==> config.mk <==
export PLATFORM = asap7
export DESIGN_NAME = ay_bus_responder
export DESIGN_NICKNAME = d
export VERILOG_FILES = /design/src/rtl/ay_bus_responder.sv
export SDC_FILE = /design/constraint.sdc
export NUM_CORES = 1
export LEC_CHECK = 0
export ABC_AREA = 1
export BUFFER_PORTS_ARGS = -buffer_cell BUFx2_ASAP7_75t_R
export CAP_MARGIN = 40
export CORE_MARGIN = 1.5
export CORE_UTILIZATION = 45
export CORNER = BC
export CTS_CLUSTER_SIZE = 16
export DETAILED_ROUTE_END_ITERATION = 7
export PLACE_DENSITY = 0.69
export SETUP_SLACK_MARGIN = 5.0
export SKIP_CTS_REPAIR_TIMING = 1
export SLEW_MARGIN = 10
export SYNTH_ARGS = -nofsm -noshare
export SYNTH_HDL_FRONTEND = slang
export SYNTH_SLANG_ARGS = --single-unit
==> constraint.sdc <==
# times in ps, capacitances in fF
create_clock -name fclk -period 200 [get_ports fclk]
set_input_delay 20 -clock fclk [delete_from_list [all_inputs] [get_ports fclk]]
set_output_delay 20 -clock fclk [all_outputs]
set_load 5 [all_outputs]
==> src/rtl/ay_bus_responder.sv <==
// Slave side of the AY-8910 BDIR/BC1/BC2 bus: synchronises host bus cycles and
// turns them into paced YM write/read strobe sequences on the internal bus.
module ay_bus_responder #(
  parameter int WR_SETUP = 1,
  parameter int WR_PULSE = 4,
  parameter int WR_HOLD  = 2
) (
  input  logic       fclk,
  input  logic       ayres_n,
  input  logic       aybdir,
  input  logic       aybc1,
  input  logic       aybc2,
  input  logic       aya8,
  input  logic       aya9_n,
  input  logic [7:0] ayd_in,
  output logic [7:0] ayd_out,
  output logic       ayd_oe,
  input  logic [7:0] d_in,
  output logic [7:0] d_out,
  output logic       d_oe,
  output logic       ymcs1_n,
  output logic       ymcs2_n,
  output logic       ymwr_n,
  output logic       ymrd_n,
  output logic       yma0,
  output logic       chip_sel,
  output logic [7:0] reg_num
);

  typedef enum logic [2:0] {IDLE, SETUP, STROBE, HOLD, RD} state_t;

  localparam logic [1:0] MODE_IDLE = 2'b00;
  localparam logic [1:0] MODE_READ = 2'b01;
  localparam logic [1:0] MODE_DATA = 2'b10;
  localparam logic [1:0] MODE_ADDR = 2'b11;

  state_t     state;
  logic [7:0] cnt;
  logic [4:0] sync1, sync2;
  logic [1:0] mode, mode_prev;
  logic       bus_valid, armed, accept;
  logic       pend_valid;
  logic [1:0] pend_mode;
  logic [7:0] pend_data;
  logic       is_cs_code, start_wr, start_rd;

  // Sync vector layout: {bdir, bc1, bc2, a8, a9_n}
  always_ff @(posedge fclk or negedge ayres_n) begin
    if (!ayres_n) begin
      sync1 <= '0;
      sync2 <= '0;
    end else begin
      sync1 <= {aybdir, aybc1, aybc2, aya8, aya9_n};
      sync2 <= sync1;
    end
  end

  assign bus_valid = sync2[2] & sync2[1] & ~sync2[0];
  assign mode      = bus_valid ? sync2[4:3] : MODE_IDLE;
  assign accept    = armed && (mode != MODE_IDLE) && (mode == mode_prev);

  // One operation per host cycle: re-arm only after the bus has been seen idle.
  always_ff @(posedge fclk or negedge ayres_n) begin
    if (!ayres_n) begin
      mode_prev <= MODE_IDLE;
      armed     <= 1'b1;
    end else begin
      mode_prev <= mode;
      if (mode == MODE_IDLE)
        armed <= 1'b1;
      else if (accept)
        armed <= 1'b0;
    end
  end

  assign is_cs_code = (pend_data == 8'hFE) || (pend_data == 8'hFF);
  assign start_wr   = (state == IDLE) && pend_valid &&
                      ((pend_mode == MODE_DATA) || ((pend_mode == MODE_ADDR) && !is_cs_code));
  assign start_rd   = (state == IDLE) && pend_valid && (pend_mode == MODE_READ);
  assign ayd_out    = d_in;

  always_ff @(posedge fclk or negedge ayres_n) begin
    if (!ayres_n) begin
      state      <= IDLE;
      cnt        <= '0;
      pend_valid <= 1'b0;
      pend_mode  <= MODE_IDLE;
      pend_data  <= '0;
      chip_sel   <= 1'b0;
      reg_num    <= '0;
      d_out      <= '0;
      d_oe       <= 1'b0;
      ayd_oe     <= 1'b0;
      ymcs1_n    <= 1'b1;
      ymcs2_n    <= 1'b1;
      ymwr_n     <= 1'b1;
      ymrd_n     <= 1'b1;
      yma0       <= 1'b0;
    end else begin
      // A fresh acceptance overwrites whatever is still pending.
      if (state == IDLE && pend_valid)
        pend_valid <= 1'b0;
      if (accept) begin
        pend_valid <= 1'b1;
        pend_mode  <= mode;
        pend_data  <= ayd_in;
      end

      case (state)
        IDLE: begin
          if (pend_valid && pend_mode == MODE_ADDR && pend_data == 8'hFE)
            chip_sel <= 1'b1;
          if (pend_valid && pend_mode == MODE_ADDR && pend_data == 8'hFF)
            chip_sel <= 1'b0;
          if (start_wr) begin
            if (pend_mode == MODE_ADDR)
              reg_num <= pend_data;
            state   <= SETUP;
            cnt     <= 8'(WR_SETUP - 1);
            d_out   <= pend_data;
            d_oe    <= 1'b1;
            yma0    <= (pend_mode == MODE_DATA);
            ymcs1_n <= chip_sel;
            ymcs2_n <= ~chip_sel;
          end else if (start_rd) begin
            state   <= RD;
            yma0    <= 1'b1;
            ymrd_n  <= 1'b0;
            ayd_oe  <= 1'b1;
            ymcs1_n <= chip_sel;
            ymcs2_n <= ~chip_sel;
          end
        end
        SETUP: begin
          if (cnt == 8'd0) begin
            state  <= STROBE;
            cnt    <= 8'(WR_PULSE - 1);
            ymwr_n <= 1'b0;
          end else
            cnt <= cnt - 8'd1;
        end
        STROBE: begin
          if (cnt == 8'd0) begin
            state  <= HOLD;
            cnt    <= 8'(WR_HOLD - 1);
            ymwr_n <= 1'b1;
          end else
            cnt <= cnt - 8'd1;
        end
        HOLD: begin
          if (cnt == 8'd0) begin
            state   <= IDLE;
            d_oe    <= 1'b0;
            yma0    <= 1'b0;
            ymcs1_n <= 1'b1;
            ymcs2_n <= 1'b1;
          end else
            cnt <= cnt - 8'd1;
        end
        RD: begin
          if (mode != MODE_READ) begin
            state   <= IDLE;
            ymrd_n  <= 1'b1;
            ayd_oe  <= 1'b0;
            yma0    <= 1'b0;
            ymcs1_n <= 1'b1;
            ymcs2_n <= 1'b1;
          end
        end
        default: state <= IDLE;
      endcase
    end
  end

endmodule

==> results of run 1 <==
## placed cells by master (no fill, tap or decap), types with 3 or more instances in the layout
cell / instances
TIEHIx1: 59
AO21x1: 22
BUFx6f: 3
NAND3x1: 4
BUFx2: 82
INVx2: 3
BUFx3: 34
AOI21x1: 7
OAI21x1: 48
NOR2x1: 39
NAND2x2: 7
XOR2x2: 4
INVx1: 76
NOR2x2: 5
AND3x1: 3
DFFASRHQNx1: 59
NAND2x1: 27
OA21x2: 4
AND2x2: 6
## cells by family after synthesis
family	after synthesis
AOI/OAI and AO/OA	81
xor gates and xnor gates	5
buffers and inverters	94
DFF	59
other	1
and+or+nand+nor	98
## where the power goes
part	switching (W)	internal, W	total, W
Sequential	0.0000802	0.000533	0.000613
Clock	0.000167	0.000157	0.000325
Combinational	0.000725	0.000502	0.00123
Total	0.000972	0.00119	0.00216
## metrics by stage
| stage | utilization (%) | hold WS [ps] |
|---|---|---|
| floorplan | - | -5.79 |
| global placement | 54.7 | 21.1 |
| detailed placement | 54.7 | 21.1 |
| CTS | 56.2 | -29.9 |
| global route | 60.2 | 2.89 |
| finish | 60.2 | 7.37 |
## synthesized netlist by cell type, drive strengths merged (2+ instances only)
cell / number
DFFASRHQN: 59
NOR2: 44
OAI21: 48
XOR2: 4
NAND2: 34
NOR3: 2
OA21: 4
AND2: 8
NAND3: 4
INV: 80
BUF: 14
AO21: 22
AND3: 3
AOI21: 7
## cell type report
type                       instances  area (um^2)
inverter                          80         3.60
clock buffer                      12         1.30
fill                             563         40.2
tap                               74         2.16
timing repair buffer             111         8.85
tie                               59         2.58
sequential                        59         22.4
multi-input combinational        184         19.6
clock inverter                     3        0.233
## path summary, 6_finish.rpt
kind                       startpoint            to  slack (ps)  cells past startpoint
max                          state[1]        cnt[1]           9                      9
min                         ayd_in[2]  pend_data[2]           7                      5
max reg2reg                  state[1]        cnt[1]           9                      9
min reg2reg                  sync1[1]      sync2[1]          29                      1
max in group asynchronous     ayres_n          d_oe         139                      5
min in group asynchronous     ayres_n        ymwr_n           9                      4
## per-layer routing
metal  share of wire (%)  vias to the layer above  global-route usage (%)
M2                    41                     1752                    12.4
M4                   6.5                       46                    2.27
M6                     0                        0                       0
M3                    49                      119                    11.0
M1                     -                     1288                       -
M7                     0                        -                       0
M5                   3.3                        0                    1.92
## registers in the layout, indices dropped and copies added (netlist names), 2 cells and up
signal and flops:
mode_prev 2, reg_num 8, cnt 8, pend_data 8, state 3, sync1 5, sync2 5, pend_mode 2
d_out 8
## worst max-delay path, stage by stage, from the launching register on
cell	delay [ps]
DFFASRHQNx1	52
NAND2x2	18
NOR2x2	15
AND2x4	19
INVx5	7
NOR2x2	12
NOR2x2	14
BUFx6f	19
OAI21x1	9
OAI21x1	7
==> impl_metrics.yaml, run 1 <==
timing:
  setup_violations: 0
  timing.setup.tns_ps: 0
  rsz0062_at_grt: "true"
  slew_headroom_pct: 83.9
  final.setup.worst_slack_ps: 9.13
  hold_violations: 0
  tightest_slew_ps: 51.4
  fin_worst_skew_ps: 5.00
  post-route-period-util_pct: 95.4
  fmax_ghz: 5.24
  drv_slew: 0
  min_period_ps: 191
clock_network:
  cts_buffers: 9
  tritoncts: "built"
  clk_pin_slew_ps: 24
  clock_sinks: 59
  htree_num_levels: 3
  clock_latency_ps: 46
  clockBufferDepth: 2
  clockRootBuffer: "BUFx2"
worst_setup_path:
  crit_path_end_kind: "flip-flop"
  crit_type: "reg -> reg"
  worstPathRequired_ps: 232
  startpoint_type: "flip-flop"
  cp.arrival_ps: 222
  cp_max_fo: 8
yosys:
  ys_top_cells_by_area: "DFFASRHQNx1 (48%), OAI21x1 (12%), NOR2x1 (7.5%)"
  synth.top_cell.area_share_pct: 48.2
  synthAdderAreaFrac_pct: 0
  synth_xor_area_share_pct: 1.73
  synth_simple_gate_area_share_pct: 20.8
  synth_comb_area_leader: "simple AND/OR/NAND/NOR gates"
  synth_ff_type: "DFFASRHQNx1"
  yosysTopAreaCell: "DFFASRHQNx1"
  synthCells: 338
  postSynth.asyncResetShare_pct: 100
  synth-seq-cells: 59
  syn_area_um2: 46.4
  yosysSeqAreaShare_pct: 48.2
  yosysWarnings: 1
  syn-mean-instance-area_um2: 0.137
  synth.distinct_cells: 25
  synth_compound_area_share_pct: 18.9
detailed_routing:
  dr_wl_m3_um: 398
  drt-total-wl_um: 816
  via_count: 3205
  first_pass_iters: 2
  routed_via_density: 5.51
  wl_m2_um: 337
  wl_per_cell_um: 1.40
  wl_m4_um: 53
  first_iter_violations: 81
  final_antenna_net_count: 0
  remaining_drc_errors: 0
floorplanning:
  die_w_um: 13.2
  row_count: 37
  dieHeight_um: 13.2
  die_area_um2: 173
  start_util_pct: 46.0
  core_area_um2: 101
  io-pin-count: 55
pwr:
  peakVddDrop_mv: 13.1
  power_w: 0.00216
  p_leak_nw: 29.7
  p_per_area_mw_per_mm2: 35700
global_routing:
  first_global_vias: 2844
  grt_max_degree: 24
  grt_pass1_wl_mm: 1.30
  grt_use_total_pct: 5.64
  grt-ovfl-total: 0
finish:
  fin_nets: 527
  drive_above_1_share_pct: 31.7
  antenna_cells: 0
  design_area_um2: 60.7
  fin_cells: 582
  area_growth_pct: 31.0
placed_design:
  dp_hpwl_um: 598
  dpl_cell_area_um2: 55.1
  place_ws_ps: 3.85
  dp_cells: 519
  port_buffers: 38
  gp_congestion: 0.526
run:
  maxCapViolations: 0
worst_hold_path:
  hold_class: "in -> reg"
outcome:
  outcome: "completed"
No activity file was read; power rests on OpenSTA's default activity.
==> run 2: changes to the inputs <==
REMOVE_ABC_BUFFERS = 1   (was default)
==> run 2 against run 1 <==
Net effect: worst setup slack lost 2.5 ps; clock power grew 25%; cell area rose by 0.38%; critical path type unchanged; flip-flop and latch count did not move; largest cell class unchanged; critical endpoint is now cnt[0]; utilization up 0.23 points.
==> impl_metrics.yaml, run 2 (synthesized netlist as in run 1, its figures left out) <==
finish:
  final_cell_mix: "BUFx2 (82), INVx1 (76), DFFASRHQNx1 (59), TIEHIx1 (59), OAI21x1 (48)"
  drive_above_1_share_pct: 31.7
  fin_cells: 579
  area_growth_pct: 31.5
  fin_nets: 523
  layout_commonest_cell: "BUFx2"
  design_area_um2: 61.0
  antenna_cells: 0
  fillers: 580
timing:
  hold_violations: 0
  tightest_slew_ps: 55.2
  worst_hold_slack_ps: 4.92
  post-route-period-util_pct: 96.7
  fmax_ghz: 5.17
  setup_violations: 0
  rsz0062_at_grt: "true"
  fin_worst_skew_ps: 3.65
  slew_headroom_pct: 82.8
  drv_slew: 0
  min_period_ps: 193
floorplanning:
  die_area_um2: 173
  core_area_um2: 101
  start_util_pct: 46.0
  dieHeight_um: 13.2
  die_w_um: 13.2
  io-pin-count: 55
  row_count: 37
pwr:
  power.combinational.fraction_pct: 54.0
  p_per_area_mw_per_mm2: 36300
  p_leak_nw: 30.1
  swShare_pct: 43.7
  switching_power_w: 0.000966
  peakVddDrop_mv: 13.8
  p_int_w: 0.00125
  p_seq_share_pct: 27.7
  p_clk_share_pct: 18.3
detailed_routing:
  drt-total-wl_um: 813
  routed_via_density: 5.38
  wl_per_cell_um: 1.40
  remaining_drc_errors: 0
  via_count: 3117
  first_pass_iters: 4
  final_antenna_net_count: 0
  first_iter_violations: 70
run:
  maxCapViolations: 0
clock_network:
  clock_latency_ps: 45
  clk_pin_slew_ps: 23
  clock_sinks: 59
  clockBufferDepth: 2
  htree_num_levels: 3
  tritoncts: "built"
  clockRootBuffer: "BUFx2"
  cts_buffers: 9
placed_design:
  dp_cells: 522
  gp_congestion: 0.519
  port_buffers: 38
  dpl_cell_area_um2: 55.4
  dp_hpwl_um: 615
global_routing:
  grtUsagem2_pct: 12.1
  grt_max_degree: 27
  grt-ovfl-total: 0
  use_m4_pct: 2.12
  first_global_vias: 2946
  grt_use_total_pct: 5.88
  grt_pass1_wl_mm: 1.34
  busiest_layer: "M2"
  grtUsagem3_pct: 11.7
worst_hold_path:
  hold_class: "in -> async"
worst_setup_path:
  slowest_stage: "DFFASRHQNx1"
  reg2regPathDepth: 8
  cp_max_fo: 8
  crit_path_end_kind: "flip-flop"
  r2r-end: "cnt[0]"
  crit_path_cell_trace: "NAND2x2 > NOR2x2 > NAND2x2 > NOR2x2 > NAND2x1 > NAND2x1 > OR2x6 > OAI21x1"
  path_buf_inv: 0
  crit_type: "reg -> reg"
  cp.arrival_ps: 225
  startpoint_type: "flip-flop"
  worstPathRequired_ps: 232
  worst_path_dominant_cell_family: "simple AND/OR/NAND/NOR gates"
  reg2reg_from: "cnt[1]"
  slowest_delay_ps: 52
  r2r_slack_ps: 7
outcome:
  outcome: "completed"
run 2: worst max path at each step:
stage / startpoint / end / slack (ps) / depth (start not counted)
after floorplan: state[0] / cnt[0] / -33 / 8
after global placement: cnt[0] / cnt[2] / 8 / 8
after detailed placement: cnt[1] / cnt[1] / 4 / 8
after CTS: cnt[0] / cnt[1] / -1 / 8
after global routing: cnt[1] / cnt[0] / -0.7 / 8
final: cnt[1] / cnt[0] / 7 / 8
run 2: per-stage QoR:
| step | power (W) | setup WS, ps | util, % | setup TNS, ps |
|---|---|---|---|---|
| 2_1_floorplan | 0.00149 | -33.3 | - | -283 |
| 3_3_place_gp | 0.00175 | 8.40 | 54.9 | 0 |
| 3_5_place_dp | 0.00177 | 3.90 | 54.9 | 0 |
| 4_1_cts | 0.00217 | -1.20 | 56.9 | -2.99 |
| 5_1_grt | 0.00230 | -0.670 | 60.4 | -1.11 |
| 6_report | 0.00221 | 6.66 | 60.4 | 0 |
run 2: layout make-up:
class	count	area [um^2]	share of cell area (%)
inverter	80	3.60	5.91
tie	59	2.58	4.23
clock buffer	15	1.90	3.11
tap	74	2.16	3.54
timing repair buffer	107	8.63	14.2
multi-input combinational	184	19.6	32.2
sequential	59	22.4	36.7
clock inverter	1	0.0875	0.144
run 2: layer usage:
metal,up-vias,wire (um)
M2,1659,305
M6,0,3
M7,-,0
M1,1282,-
M3,127,412
M5,8,32
M4,41,60
run 2: power by group through the flow:
stage               sequential [W]  clock (W)  combinational [W]
detailed placement        0.000630          0            0.00114
floorplan                 0.000634          0           0.000861
global route              0.000622   0.000422            0.00126
finish                    0.000614   0.000405            0.00119
CTS                       0.000617   0.000409            0.00114
global placement          0.000626          0            0.00113
run 2: tightest hold or removal path, cell delays in order:
cell,delay [ps]
BUFx2,10
BUFx2,11
BUFx2,15
BUFx6f,17
==> run 3: changes to the inputs <==
PLACE_DENSITY = 0.67   (was 0.69)
clock period = 240 ps   (was 200 ps; I/O delays follow)
==> run 3 against run 2 <==
Net effect: flip-flop and latch count unchanged; sequential power down 15%; total power decreased by 28%; critical path depth unchanged; cell count fell by 5.7%; global-route usage down 0.10 points; worst setup slack improved by 16 ps; sequential share of layout area up 2.7 points; critical endpoint is now cnt[2]; count of clock-buffer cells in the layout decreased by 3; combinational power down 27%; cell area down 6.9%.
==> impl_metrics.yaml, run 3 (synthesized netlist as in run 1, its figures left out) <==
outcome:
  outcome: "completed"
worst_setup_path:
  cp.arrival_ps: 256
  reg2reg_from: "state[1]"
  crit_path_end_kind: "flip-flop"
  critPathMostFrequentCell: "NOR2x2"
  cp_max_fo: 10
  worst_path_dominant_cell_family: "simple AND/OR/NAND/NOR gates"
  r2r-end: "cnt[2]"
  reg2regPathDepth: 8
  worstPathRequired_ps: 279
  crit_type: "reg -> reg"
  crit_path_cell_trace: "NAND2x2 > NOR2x2 > AND2x4 > INVx5 > NOR2x2 > NOR2x2 > OR2x2 > OAI21x1"
  slowest_stage: "DFFASRHQNx1"
  startpoint_type: "flip-flop"
  cp-endpoint: "cnt[2]"
  startpoint: "state[1]"
  r2r_slack_ps: 23
  worst-path-stages: 8
  slowest_delay_ps: 61
  path_buf_inv: 1
pwr:
  p_seq_share_pct: 32.7
  power.combinational.fraction_pct: 54.1
  p_leak_nw: 25.7
  p_clk_share_pct: 13.2
  switching_power_w: 0.000754
  p_per_area_mw_per_mm2: 28200
  swShare_pct: 47.2
  peakVddDrop_mv: 7.88
  p_int_w: 0.000845
finish:
  multi_input_area_um2: 19.2
  fillers: 575
  drive_above_1_share_pct: 25.6
  fin_cells: 546
  area_growth_pct: 22.5
  final_cell_mix: "BUFx2 (80), INVx1 (76), DFFASRHQNx1 (59), TIEHIx1 (59), OAI21x1 (48)"
  fin_nets: 494
  antenna_cells: 0
  layout_commonest_cell: "BUFx2"
  area.sequential_um2: 22.4
floorplanning:
  row_count: 37
  die_w_um: 13.2
  die_area_um2: 173
  dieHeight_um: 13.2
  start_util_pct: 46.0
  core_area_um2: 101
  io-pin-count: 55
clock_network:
  clockRootBuffer: "BUFx2"
  clk_pin_slew_ps: 20
  clock_latency_ps: 43
  tritoncts: "built"
  cts_buffers: 9
  htree_num_levels: 3
  clockBufferDepth: 2
  clock_sinks: 59
global_routing:
  first_global_vias: 2860
  grt_max_degree: 31
  grt_pass1_wl_mm: 1.31
  grt-ovfl-total: 0
  grt_use_total_pct: 5.78
detailed_routing:
  remaining_drc_errors: 0
  dr_wl_m3_um: 402
  routed_via_density: 5.63
  first_pass_iters: 2
  wl_per_cell_um: 1.45
  first_iter_violations: 48
  final_antenna_net_count: 0
  via_count: 3073
  wl_m2_um: 292
  wl_m4_um: 59
  drt-total-wl_um: 793
placed_design:
  port_buffers: 38
  dp_cells: 502
  gp_congestion: 0.506
  dp_hpwl_um: 592
worst_hold_path:
  hold_class: "in -> async"
timing:
  rsz0062_at_grt: "false"
  setup_violations: 0
  hold_violations: 0
  timing.setup.tns_ps: 0
  drv_slew: 0
  fmax_ghz: 4.60
  post-route-period-util_pct: 90.5
  tightest_slew_ps: 107
  slew_headroom_pct: 66.7
  fin_worst_skew_ps: 3.06
  min_period_ps: 217
  worst_hold_slack_ps: 8.52
run:
  maxCapViolations: 0
-- run 3: cell types whose count changed in the layout (fill, tap and decap cells not counted), sizes merged --
cell	change
INV	-1
BUF	-32
-- run 3: power by group through the flow --
stage | clock (W) | sequential, W | combinational (W)
3_3_place_gp | 0 | 0.000532 | 0.000849
6_report | 0.000211 | 0.000524 | 0.000864
4_1_cts | 0.000215 | 0.000525 | 0.000858
2_1_floorplan | 0 | 0.000528 | 0.000717
5_1_grt | 0.000229 | 0.000531 | 0.000911
3_5_place_dp | 0 | 0.000535 | 0.000855
-- run 3: area by class of cell --
class	count	area share, %
tap	74	3.80
inverter	80	6.34
clock buffer	12	1.90
sequential	59	39.4
tie	59	4.55
multi-input combinational	184	33.8
timing repair buffer	78	10.2
-- run 3: stage by stage --
stage	utilization, %	setup WS, ps	instance area, um^2	power [W]
after floorplan	-	6.71	47.7	0.00125
after global placement	52.9	29.7	53.4	0.00138
after detailed placement	52.9	26.5	53.4	0.00139
after CTS	54.0	22.6	54.4	0.00160
after global routing	56.3	13.0	56.8	0.00167
final	56.3	22.8	56.8	0.00160
-- run 3: worst min-delay path by stage --
| stage | from | to | slack [ps] | depth (start not counted) |
|---|---|---|---|---|
| after detailed placement | aybc2 | sync1[2] | 25 | 1 |
| after CTS | aybc2 | sync1[2] | -25 | 1 |
| after global routing | ayres_n | state[0] | 6 | 2 |
| after floorplan | ayres_n | armed | -2 | 0 |
| final | ayres_n | state[0] | 9 | 2 |
| after global placement | aya8 | sync1[1] | 25 | 1 |
-- run 3: layer usage --
layer	share of wire [%]	global-route usage, %	vias up
M1	-	-	1220
M2	37	12.0	1674
M3	51	11.2	128
M4	7.4	2.07	43
M5	4.4	2.85	8
M6	0.38	0.355	0
M7	0	0	-
